File: src/rtl/spi_master.sv
// SPI bus master, mode 1 (CPOL=0, CPHA=1), MSB first.
// Bridges one AXI-stream tx word to one full-duplex SPI frame and returns the rx word.
module spi_master #(
   parameter int unsigned CLK_DIV  = 4,
   parameter int unsigned DATA_LEN = 8
) (
   input  logic                clk,
   input  logic                rst,
   input  logic [DATA_LEN-1:0] tx_tdata,
   input  logic                tx_tvalid,
   output logic                tx_tready,
   output logic [DATA_LEN-1:0] rx_tdata,
   output logic                rx_tvalid,
   input  logic                rx_tready,
   output logic                busy,
   output logic                spi_sclk,
   output logic                spi_mosi,
   input  logic                spi_miso,
   output logic                spi_cs_n
);

   localparam int unsigned DW = $clog2(CLK_DIV);
   localparam int unsigned CW = $clog2(DATA_LEN) + 1;
   localparam logic [DW-1:0] DIV_LOAD = DW'(CLK_DIV - 1);

   typedef enum logic [2:0] {
      S_IDLE,
      S_SETUP,
      S_HIGH,
      S_LOW,
      S_HOLD,
      S_GAP
   } state_t;

   state_t              state_q, state_d;
   logic [DW-1:0]       div_q, div_d;
   logic [CW-1:0]       cnt_q, cnt_d;
   logic [DATA_LEN-1:0] tx_shift_q, tx_shift_d;
   logic [DATA_LEN-1:0] rx_shift_q, rx_shift_d;
   logic [DATA_LEN-1:0] rx_data_q, rx_data_d;
   logic                rx_valid_q, rx_valid_d;
   logic                tx_ready_q, tx_ready_d;
   logic                busy_q, busy_d;
   logic                sclk_q, sclk_d;
   logic                mosi_q, mosi_d;
   logic                cs_n_q, cs_n_d;
   logic                div_done;
   logic                start;
   logic [CW-1:0]       cnt_inc;

   assign div_done = (div_q == '0);
   assign cnt_inc  = cnt_q + CW'(1);
   assign start    = tx_tvalid & tx_ready_q;

   always_ff @(posedge clk) begin
      if (rst) begin
         state_q    <= S_IDLE;
         div_q      <= '0;
         cnt_q      <= '0;
         tx_shift_q <= '0;
         rx_shift_q <= '0;
         rx_data_q  <= '0;
         rx_valid_q <= 1'b0;
         tx_ready_q <= 1'b1;
         busy_q     <= 1'b0;
         sclk_q     <= 1'b0;
         mosi_q     <= 1'b0;
         cs_n_q     <= 1'b1;
      end else begin
         state_q    <= state_d;
         div_q      <= div_d;
         cnt_q      <= cnt_d;
         tx_shift_q <= tx_shift_d;
         rx_shift_q <= rx_shift_d;
         rx_data_q  <= rx_data_d;
         rx_valid_q <= rx_valid_d;
         tx_ready_q <= tx_ready_d;
         busy_q     <= busy_d;
         sclk_q     <= sclk_d;
         mosi_q     <= mosi_d;
         cs_n_q     <= cs_n_d;
      end
   end

   always_comb begin
      state_d    = state_q;
      div_d      = div_q;
      cnt_d      = cnt_q;
      tx_shift_d = tx_shift_q;
      rx_shift_d = rx_shift_q;
      rx_data_d  = rx_data_q;
      rx_valid_d = rx_valid_q;
      busy_d     = busy_q;
      sclk_d     = sclk_q;
      mosi_d     = mosi_q;
      cs_n_d     = cs_n_q;

      if (rx_valid_q && rx_tready) begin
         rx_valid_d = 1'b0;
      end

      if (state_q != S_IDLE) begin
         div_d = div_done ? DIV_LOAD : div_q - DW'(1);
      end

      if (div_done) begin
         case (state_q)
            S_SETUP: begin
               sclk_d  = 1'b1;
               state_d = S_HIGH;
            end
            S_HIGH: begin
               sclk_d     = 1'b0;
               rx_shift_d = {rx_shift_q[DATA_LEN-2:0], spi_miso};
               cnt_d      = cnt_inc;
               state_d    = (cnt_inc == CW'(DATA_LEN)) ? S_HOLD : S_LOW;
            end
            S_LOW: begin
               sclk_d     = 1'b1;
               tx_shift_d = {tx_shift_q[DATA_LEN-2:0], 1'b0};
               mosi_d     = tx_shift_q[DATA_LEN-2];
               state_d    = S_HIGH;
            end
            S_HOLD: begin
               cs_n_d     = 1'b1;
               mosi_d     = 1'b0;
               rx_data_d  = rx_shift_q;
               rx_valid_d = 1'b1;
               state_d    = S_GAP;
            end
            S_GAP: begin
               busy_d  = 1'b0;
               state_d = S_IDLE;
            end
            default: ;
         endcase
      end

      // Accept also on the last GAP cycle so back-to-back frames keep cs_n high for exactly CLK_DIV cycles.
      if (start) begin
         tx_shift_d = tx_tdata;
         rx_shift_d = '0;
         cnt_d      = '0;
         busy_d     = 1'b1;
         cs_n_d     = 1'b0;
         sclk_d     = 1'b0;
         mosi_d     = tx_tdata[DATA_LEN-1];
         div_d      = DIV_LOAD;
         state_d    = S_SETUP;
      end

      tx_ready_d = ~rx_valid_d &
                   ((state_d == S_IDLE) || ((state_d == S_GAP) && (div_d == '0)));
   end

   assign tx_tready = tx_ready_q;
   assign rx_tdata  = rx_data_q;
   assign rx_tvalid = rx_valid_q;
   assign busy      = busy_q;
   assign spi_sclk  = sclk_q;
   assign spi_mosi  = mosi_q;
   assign spi_cs_n  = cs_n_q;

endmodule

File: config.mk
export PLATFORM = asap7
export DESIGN_NAME = spi_master
export DESIGN_NICKNAME = d
export VERILOG_FILES = /design/src/rtl/spi_master.sv
export SDC_FILE = /design/constraint.sdc
export NUM_CORES = 1
export LEC_CHECK = 0
export ABC_AREA = 1
export BUFFER_PORTS_ARGS = -buffer_cell BUFx2_ASAP7_75t_R
export CAP_MARGIN = 10
export CORE_ASPECT_RATIO = 1.75
export CORE_MARGIN = 2
export CORE_UTILIZATION = 55
export CORNER = BC
export DETAILED_ROUTE_END_ITERATION = 10
export GPL_ROUTABILITY_DRIVEN = 0
export PLACE_DENSITY_LB_ADDON = 0.15
export SETUP_SLACK_MARGIN = 50.0
export SYNTH_ARGS = -nofsm -noshare
export SYNTH_HDL_FRONTEND = slang
export SYNTH_SLANG_ARGS = --single-unit
File: constraint.sdc
# times in ps, capacitances in fF
create_clock -name clk -period 175 [get_ports clk]
set_input_delay 17.5 -clock clk [delete_from_list [all_inputs] [get_ports clk]]
set_output_delay 17.5 -clock clk [all_outputs]
set_load 10 [all_outputs]
==> results.md, run 1 <==
- Outcome: finished, final reports clean
- Main synth FF type: DFFHQNx1
- Delay-heaviest family, CP: simple AND/OR/NAND/NOR gates
- Layout cell share with drive strength beyond 1: just under 60%
- Synthesized net count: 229
- Top post-synthesis cells by area: DFFHQNx1 41%, OA21x2 16%, AOI21x1 6.8%
- Yosys top cell by area: DFFHQNx1
- Core Area: between 40 and 50 sq um
- Worst R2R Setup Slack: about 11 ps
- Critical-path maximum fanout: 4
- First-pass GRT wire length: 922 microns
- Clk slew on worst S/H paths: between 20 and 25 ps
- Number of remaining DRC errors: 0
- P&R area growth vs syn: 37.7%
- Buf/Inv on CP: 1
- Post-synth top area share: 40.5%
- Count leader, synth: OA21x2
- Clk buf depth: 2
- Pwr dens: between 20000 and 25000 nW/um^2
- IO buf count: 26
- Reg2reg end: tx_tready
- Slowest CP cell: DFFHQNx2
- Register area share after synthesis: between 40% and 50%
- Fmax: between 6000 and 7000 MHz
- Post-Route WL: ~570 microns
- H-tree levels: 2
- Row count: 33
- Critical path, cell by cell: BUFx3 -> NOR2x2 -> NOR2x2 -> NAND2x2 -> NOR2x1 -> NAND2x1 -> AOI21x1 -> NAND2x1 -> OAI21x1
- Worst path required time: 204 ps
- Final setup fails: 0
- Final WS setup: 10.5 ps
- Yosys reg bits: 38
- Vias per cell: 5.75
- Die Area: about 120 sq um
- Final ANT Viol Nets: 0
- Io pins: 27
- Post-placement worst setup slack: ~4 ps
- Synth top cells by count: 44 x OA21x2, 38 x DFFHQNx1, 35 x INVx1, 17 x NOR2x1, 16 x AOI21x1
- Fin Setup TNS: 0 ps
- GRT Overall Usage: around 5.6%
- TritonCTS clock tree: built
- Vias in the first global route: slightly below 2000
- Max transition margin: between 70% and 80%
- R2R cell count: 9
- Worst Tran Pin Value: about 91 ps
- Critical Path End: tx_tready
- Sequential Area: 11.1 sq um
- Largest net degree at the start of global routing: 17
- Iteration-0 DRC Markers: 44
- Area occupied by multi-input gates: about 15 sq um
- Synthesized cell area: approximately 27 sq um
- Syn Area/Cell: ~0.13 sq um
- Hpwl dp: 369 microns
- Chip width: 9.33 microns
- Clock latency on the worst-skew pair: 39 ps
- Worst stage delay on the critical path: between 50 and 60 ps
- Hold/Removal Path Class: in2reg
- Fill count: 217
- Synth cell types: 26
- Setup CP Type: reg2reg
- Fin. max-slew vios: 0
- Worst path arrival time: 193 ps
- Layout Utilization: 80.7%
- VDD IR max: 0.0109 V
- Fin nets: 297
- Antenna cell count: 0
- Worst Setup Start Kind: register
- Total CTS buffers: 5
- WL/cell: 1.63 microns
- Synth warn: 1
- Crit share post-route: a little over nine tenths
- Crit path launch: state_q[1]
- Cell at the root of the clock tree: BUFx2
- Synthesized instance count: 216
- R2R Path Start: state_q[1]
- Worst clock skew: approximately 3.4 ps
- Starting density of the core: between 50 and 60%
- 1st-pass router iterations: 2
- Post-synth ARST share: 0%
- Unrepaired setup endpoints after global routing: true
- Fin crit period: around 160 ps
- Total gr overflow: 0
- Die height: roughly 13 microns
- Lkg Pwr: around 27 nW
- Final Hold Viols: 0
- Max-Cap Viols: 0
- Crit path depth: 9
- Setup crit end kind: register
- Routed via count: around 2000
- Clock sink total: 38
stage by stage:
| step | instance area, sq um | hold WS, ps | instances | power [mW] |
|---|---|---|---|---|
| floorplan | 28.0 | 20.2 | 216 | 0.648 |
| global placement | 31.5 | 33.9 | 307 | 0.680 |
| detailed placement | 31.5 | 34.5 | 307 | 0.681 |
| CTS | 36.8 | 1.89 | 344 | 0.923 |
| global route | 37.6 | 0.912 | 351 | 0.961 |
| finish | 37.6 | 2.82 | 351 | 0.938 |
layout by cell type, fill, tap and decap left out, types with 3 or more instances in the layout:
cell type / n
OA21x2: 44
DFFHQNx1: 35
BUFx3: 27
BUFx6f: 25
BUFx2: 23
INVx1: 21
AOI21x1: 16
INVx2: 13
NOR2x1: 12
NAND2x1: 11
NAND2x2: 10
AO21x1: 10
NOR2x2: 7
AND3x1: 4
OAI21x1: 4
AND2x4: 3
INVx4: 3
DFFHQNx2: 3
where the power goes:
| group | total (mW) | switching, mW | leakage [nW] | internal [mW] |
|---|---|---|---|---|
| logic | 0.385 | 0.210 | 20.7 | 0.175 |
| clock network | 0.166 | 0.110 | 0.353 | 0.0563 |
| registers | 0.387 | 0.0192 | 6.29 | 0.367 |
registers in the layout (all words and copies together) (netlist names):
register and flops:
spi_cs_n 1, cnt_q 4, spi_mosi 1, div_q 2, busy 1, spi_sclk 1, tx_tready 1, rx_shift_q 8
tx_shift_q 7, state_q 3, rx_tdata 8, rx_tvalid 1
worst reg2reg max path, stage delays in order, from the launching register on:
cell      delay (ps)
DFFHQNx2          55
BUFx3             19
NOR2x2             9
NOR2x2            14
NAND2x2           11
NOR2x1            10
NAND2x1           10
AOI21x1           11
NAND2x1            8
OAI21x1            9
what timing repair did:
action / in CTS / in global routing
setup buffers: 20 / 7
setup endpoints to repair: 52 / 52
hold endpoints to repair: 4 / 0
hold buffers: 4 / 0
gates cloned: 5 / 0
resized for setup: 64 / 13
pin swaps: 19 / 10
layout make-up:
type / count / share of cell area, %
inverters: 38 / 5.42
flip-flops and latches: 38 / 29.6
repair buffers: 68 / 19.1
repair inverters: 1 / 0.232
multi-input cells: 132 / 39.1
clock inverters: 1 / 0.194
well taps: 66 / 5.11
clock buffers: 7 / 1.36
routing by layer:
| metal | share of wire (%) | GRT usage, % | up-vias | wire [microns] |
|---|---|---|---|---|
| M7 | 0 | 0 | - | 0 |
| M6 | 0 | 0 | 0 | 0 |
| M5 | 3.1 | 1.82 | 0 | 18 |
| M4 | 6.5 | 1.85 | 16 | 37 |
| M3 | 57 | 12.9 | 86 | 324 |
| M2 | 34 | 10.3 | 1089 | 192 |
| M1 | - | - | 829 | - |
worst min path at each step:
| stage | start | to | slack [ps] | depth (start not counted) |
|---|---|---|---|---|
| floorplan | tx_tdata[0] | tx_shift_q[0] | 20 | 2 |
| global placement | tx_tdata[0] | tx_shift_q[0] | 34 | 3 |
| detailed placement | tx_tdata[0] | tx_shift_q[0] | 34 | 3 |
| CTS | tx_tdata[0] | tx_shift_q[0] | 2 | 4 |
| global route | tx_tdata[0] | tx_shift_q[0] | 0.9 | 4 |
| finish | tx_tdata[0] | tx_shift_q[0] | 3 | 4 |
kinds of logic after synthesis:
group           after synthesis  synth area share, %
compound gates               78                 30.3
simple gates                 52                 19.1
buf+inv                      48                 10.0
flops                        38                 40.5
Power figures use the tool's default switching activity.
==> run 2, diff against run 1 <==
Settings changed: CORE_UTILIZATION 55 to 52, GPL_ROUTABILITY_DRIVEN 0 to unset, SETUP_SLACK_MARGIN 50.0 to 5.0.
Clock period 175 ps to 146 ps, I/O delays scaled along.
==> run 2 against run 1 <==
Effect of this change: worst hold slack lost 2.0 ps; sequential cell count is the same; register-to-register slack got worse by 21 ps; core utilization fell by 5.8 points; count of clock-buffer cells in the layout did not move; the run now ends with setup timing unresolved; largest cell class unchanged.
==> results.md, run 2 (synthesis results as in run 1) <==
- Cell at the root of the clock tree: BUFx2
- Worst path arrival time: 187 ps (-6 ps)
- Worst Tran Pin Value: 40.0 ps (-51.1 ps)
- Crit path launch: div_q[0]
- M4 wire length: 30 microns (-19%)
- VDD IR max: 0.0103 V (-6.1%)
- Routed via count: 2027 (+0.35%)
- 1st-pass router iterations: 3 (+1)
- Critical-path maximum fanout: 6 (+2)
- Outcome: complete, but fails checks
- Fill count: 247 (+14%)
- Most common cell after layout, fill and taps aside: OA21x2
- First-pass GRT wire length: 832 microns (-9.8%)
- Final Hold Viols: 0 (unchanged)
- Setup crit end kind: register
- Total CTS buffers: 5 (unchanged)
- Pwr dens: 32100 nW/um^2 (+29%)
- Worst clock skew: 4.21 ps (+0.837 ps)
- H-tree levels: 2 (unchanged)
- Total gr overflow: 0 (unchanged)
- Post-DP Area: 33.2 sq um (+5.3%)
- Power share of the sequential group: 38.5% (-2.7 points)
- Clk pwr share: 22.7% (+5.0 points)
- Switching Share: 33.8% (-2.4 points)
- Pint: 788 uW (+32%)
- Worst path required time: 176 ps (-28 ps)
- WL/cell: 1.53 microns (-6.3%)
- M3 WL: 314 microns (-3.1%)
- Chip width: 9.48 microns (+1.6%)
- Die Area: 129 sq um (+3.6%)
- Core Area: 49.6 sq um (+6.2%)
- Worst Setup Start Kind: register
- Die height: 13.6 microns (+2.0%)
- Hold/Removal Path Class: in2reg
- Final setup fails: 25 (+25)
- Final Cell Area: 37.1 sq um (-1.4%)
- Post-Route WL: 551 microns (-3.7%)
- Gate power share: 38.8% (-2.3 points)
- Crit share post-route: 107% (+13 points)
- R2R Path Start: div_q[0]
- Iteration-0 DRC Markers: 8 (-82%)
- Violated checks: setup timing
- GRT Overall Usage: 4.98% (-0.64 points)
- Fin crit period: 157 ps (-7.84 ps)
- Final WS setup: -10.6 ps (-21.2 ps)
- Max-Cap Viols: 0 (unchanged)
- Placer Congestion: 0.525
- Largest net degree at the start of global routing: 17 (unchanged)
- Fmax: 6380 MHz (+5.0%)
- R2R cell count: 7 (-2)
- Hold Crit Start: tx_tdata[6]
- Commonest non-fill, non-tap cells in the layout: 44 x OA21x2, 43 x BUFx2, 38 x DFFHQNx1
- Vias in the first global route: 1891 (-4.6%)
- Wl on M2: 183 microns (-4.7%)
- Clock sink total: 38 (unchanged)
- Clock latency on the worst-skew pair: 40 ps (about the same)
- Final non-filler cell total: 361 (+2.8%)
- Layout cell share with drive strength beyond 1: 53.6% (-4.3 points)
- Io pins: 27 (unchanged)
- P&R area growth vs syn: 35.8%
- TritonCTS clock tree: built
- Hpwl dp: 408 microns (+11%)
- IO buf count: 26 (unchanged)
- Number of remaining DRC errors: 0 (unchanged)
- Setup CP Type: reg2reg
- Clk buf depth: 2 (unchanged)
- Fin nets: 306 (+3.0%)
- Final Power: 1.19 mW (+27%)
- Post-Place Cells: 328 (+6.8%)
- Clk slew on worst S/H paths: 25 ps (about the same)
- Starting density of the core: 55.1% (-3.4 points)
- Final ANT Viol Nets: 0 (unchanged)
- Switching power: 402 uW (+18%)
- Hold slack: 0.852 ps (-1.97 ps)
- Row count: 34 (+3.0%)
- Vias per cell: 5.61 (-2.4%)
- Unrepaired setup endpoints after global routing: true
- Antenna cell count: 0 (unchanged)
- Max transition margin: 87.5% (+16 points)
- Lkg Pwr: 25.2 nW (-7.9%)
- Worst hold stages: 4 (unchanged)
- Fin. max-slew vios: 0 (unchanged)
-- run 2: per-layer routing --
metal,global-route usage (%),vias up,share of wire (%)
M7,0,-,0
M6,0,0,0
M5,2.04,0,4.0
M4,1.53,24,5.4
M3,11.4,89,57
M2,9.00,1067,33
M1,-,847,-
-- run 2: area by class of cell --
type / instances / area, sq um / area share (%)
Multi-Input combinational cell: 132 / 14.5 / 39.1
Sequential cell: 38 / 11.1 / 29.9
Timing Repair Buffer: 78 / 6.85 / 18.5
Tap cell: 68 / 1.98 / 5.34
Inverter: 38 / 1.85 / 4.99
Clock buffer: 7 / 0.831 / 2.24
-- run 2: final timing paths --
check	end	slack, ps
min	tx_shift_q[6]	0.9
min reg2reg	tx_shift_q[5]	45
max reg2reg	spi_mosi	-11
max	spi_mosi	-11
-- run 2: critical path, cell delays in order (launching register included) --
cell	delay, ps
DFFHQNx1	51
AND2x4	22
BUFx6f	14
NAND2x2	11
BUFx3	18
NAND2x2	11
OAI21x1	9
AOI21x1	10
-- run 2: per-stage QoR --
stage	TNS, ps	util, %	setup slack [ps]
2_1_floorplan	-188	-	-15.5
3_3_place_gp	-229	67.0	-15.8
3_5_place_dp	-258	67.0	-16.4
4_1_cts	-160	71.3	-11.1
5_1_grt	-315	74.9	-15.9
6_report	-151	74.9	-10.6
-- run 2: timing repair --
action | 4_1_cts | 5_1_grt
pin swaps | 10 | 17
setup endpoints to repair | 35 | 39
setup buffers | 2 | 7
hold buffers | 8 | 5
endpoints found under the hold margin | 5 | 5
gates cloned | 0 | 4
gates resized for setup | 13 | 10
-- run 2: power by group through the flow --
stage | combinational (mW) | clock [mW] | sequential, mW
CTS | 0.407 | 0.271 | 0.459
global placement | 0.381 | 0 | 0.472
global route | 0.477 | 0.285 | 0.460
finish | 0.461 | 0.270 | 0.459
detailed placement | 0.383 | 0 | 0.473
floorplan | 0.299 | 0 | 0.473
==> run 3, diff against run 2 <==
Settings changed: CORE_UTILIZATION 52 to 55, PLACE_DENSITY set to 0.78, PLACE_DENSITY_LB_ADDON 0.15 to unset.
Clock period 146 ps to 170 ps, I/O delays scaled along.
==> run 3 against run 2 <==
Effect of this change: the run now ends clean; core utilization fell by 3.7 points; non-clock buffer count decreased by 27; register-to-register slack improved by 15 ps; sequential cell count did not move; first-iteration DRC count increased to 4.1 times the previous value; combinational power shrank 33%; via count shrank 10%; clock power decreased by 34%; largest cell class unchanged; largest power group is now sequential cells.
==> results.md, run 3 (synthesis results as in run 1) <==
- Outcome: finished, final reports clean
- Gate power share: 35.2% (-3.6 points)
- Total gr overflow: 0 (unchanged)
- Top Layer Used: M5
- Chip width: 9.33 microns (-1.6%)
- Fin Setup TNS: 0 ps (+151 ps)
- Critical path, cell by cell: BUFx6f -> NAND2x2 -> NOR2x1 -> NAND2x2 -> OAI21x1 -> AOI21x1 -> NAND2x1 -> OAI21x1
- Setup crit end kind: register
- Antenna cell count: 0 (unchanged)
- Worst Setup Start Kind: register
- Final Hold Viols: 0 (unchanged)
- Sequential Area: 11.1 sq um (+0.13%)
- Fmax: 6040 MHz (-5.5%)
- Post-Route WL: 475 microns (-14%)
- Pwr dens: 26600 nW/um^2 (-17%)
- Die height: 13.3 microns (-1.9%)
- Vias per cell: 5.49 (-2.2%)
- VDD IR max: 0.00959 V (-6.6%)
- Worst stage delay on the critical path: 45 ps (-7 ps)
- Fin nets: 278 (-9.2%)
- P&R area growth vs syn: 21.5%
- Clock latency on the worst-skew pair: 40 ps (about the same)
- TritonCTS clock tree: built
- Fin crit period: 166 ps (+9.05 ps)
- Clk buf depth: 2 (unchanged)
- Cell at the root of the clock tree: BUFx2
- Final ANT Viol Nets: 0 (unchanged)
- Die Area: 124 sq um (-3.5%)
- Crit share post-route: 97.5% (-9.8 points)
- Hpwl dp: 374 microns (-8.4%)
- Fin. max-slew vios: 0 (unchanged)
- Final Cell Area: 33.2 sq um (-11%)
- Post-DP Area: 31.6 sq um (-4.8%)
- Switching power: 324 uW (-19%)
- Largest net degree at the start of global routing: 15 (-2)
- Placer Congestion: 0.517 (-1.5%)
- Unrepaired setup endpoints after global routing: true
- M4 wire length: 24 microns (-20%)
- Worst clock skew: 3.20 ps (-1.02 ps)
- M3 WL: 249 microns (-21%)
- Clk pwr share: 20.1% (-2.6 points)
- Slowest CP cell: DFFHQNx1
- Routed via count: 1823 (-10%)
- Iteration-0 DRC Markers: 33 (+25)
- Hold/Removal Path Class: in2reg
- GRT Overall Usage: 4.96% (-0.027 points)
- 1st-pass router iterations: 4 (+1)
- Switching Share: 36.7% (+2.9 points)
- IO buf count: 26 (unchanged)
- Area occupied by multi-input gates: 13.7 sq um (-5.9%)
- Worst path required time: 201 ps (+25 ps)
- Vias in the first global route: 1798 (-4.9%)
- Critical-path maximum fanout: 8 (+2)
- Clock sink total: 38 (unchanged)
- Number of remaining DRC errors: 0 (unchanged)
- Setup CP Type: reg2reg
- Total CTS buffers: 5 (unchanged)
- Commonest non-fill, non-tap cells in the layout: 44 x OA21x2, 40 x BUFx2, 37 x DFFHQNx1
- Core Area: 46.7 sq um (-5.9%)
- Final setup fails: 0 (-100%)
- Fill count: 252 (+2.0%)
- Wl on M2: 174 microns (-4.9%)
- Power share of the sequential group: 44.7% (+6.2 points)
- Row count: 33 (-2.9%)
- Max-Cap Viols: 0 (unchanged)
- Most common cell after layout, fill and taps aside: OA21x2
- Io pins: 27 (unchanged)
- Max transition margin: 78.3% (-9.2 points)
- Layout cell share with drive strength beyond 1: 44.7% (-8.8 points)
- H-tree levels: 2 (unchanged)
- Hold slack: 1.27 ps (+0.422 ps)
- Pint: 558 uW (-29%)
- Lkg Pwr: 21.1 nW (-16%)
- Worst path arrival time: 197 ps (+10 ps)
- Starting density of the core: 58.6% (+3.4 points)
- WL/cell: 1.43 microns (-6.3%)
- First-pass GRT wire length: 812 microns (-2.4%)
- Worst Tran Pin Value: 69.5 ps (+29.6 ps)
- Clk slew on worst S/H paths: 29 ps (+3 ps)
run 3: cell types whose count changed in the layout (fill, tap and decap cells not counted), sizes merged:
cell	delta
NOR2	-1
BUF	-29
INV	+3
run 3: layer usage:
metal,track usage (%),up-vias
M1,-,792
M2,9.18,968
M3,10.5,46
M4,2.04,17
M5,2.27,0
M6,0,0
M7,0,-
run 3: path summary, 6_finish.rpt:
| path | from | end | slack, ps | cells past startpoint |
|---|---|---|---|---|
| setup / recovery | state_q[1] | tx_tready | 4 | 8 |
| hold / removal | tx_tdata[2] | tx_shift_q[2] | 1 | 4 |
| setup reg to reg | state_q[1] | tx_tready | 4 | 8 |
| hold reg to reg | cnt_q[1] | cnt_q[1] | 44 | 1 |
run 3: final cells by class:
type                       count  area share [%]
multi-input combinational    131            41.1
sequential                    38            33.4
timing repair buffer          51            12.6
tap                           66            5.79
inverter                      38            5.22
clock buffer                   5            1.10
clock inverter                 3           0.746
run 3: power groups by stage:
stage          logic, mW  registers, mW  clock network (mW)
3_5_place_dp       0.296          0.406                   0
5_1_grt            0.325          0.396               0.189
3_3_place_gp       0.296          0.405                   0
4_1_cts            0.306          0.392               0.179
6_report           0.311          0.394               0.177
2_1_floorplan      0.248          0.405                   0
run 3: what timing repair did:
action,CTS,global route
gates resized for setup,0,3
endpoints found under the setup margin,2,12
setup buffers,1,1
pin swaps,2,2
cloned,1,0
hold buffers,6,3
hold endpoints to repair,5,3
run 3: metrics by stage:
step	setup WS, ps	power [mW]	instances	utilization (%)
CTS	4.81	0.877	328	70.3
detailed placement	2.92	0.702	312	67.7
global route	-0.168	0.910	332	71.2
finish	4.32	0.882	332	71.2
floorplan	6.09	0.654	216	-
global placement	3.54	0.701	312	67.7
run 3: worst max-delay path: cells and delay by family (launching register included):
family / cells / cell delay, ps
AND/OR/NAND/NOR: 4 / 55
buffers and inverters: 1 / 20
flip-flops: 1 / 45
AO/OA/AOI/OAI: 3 / 35
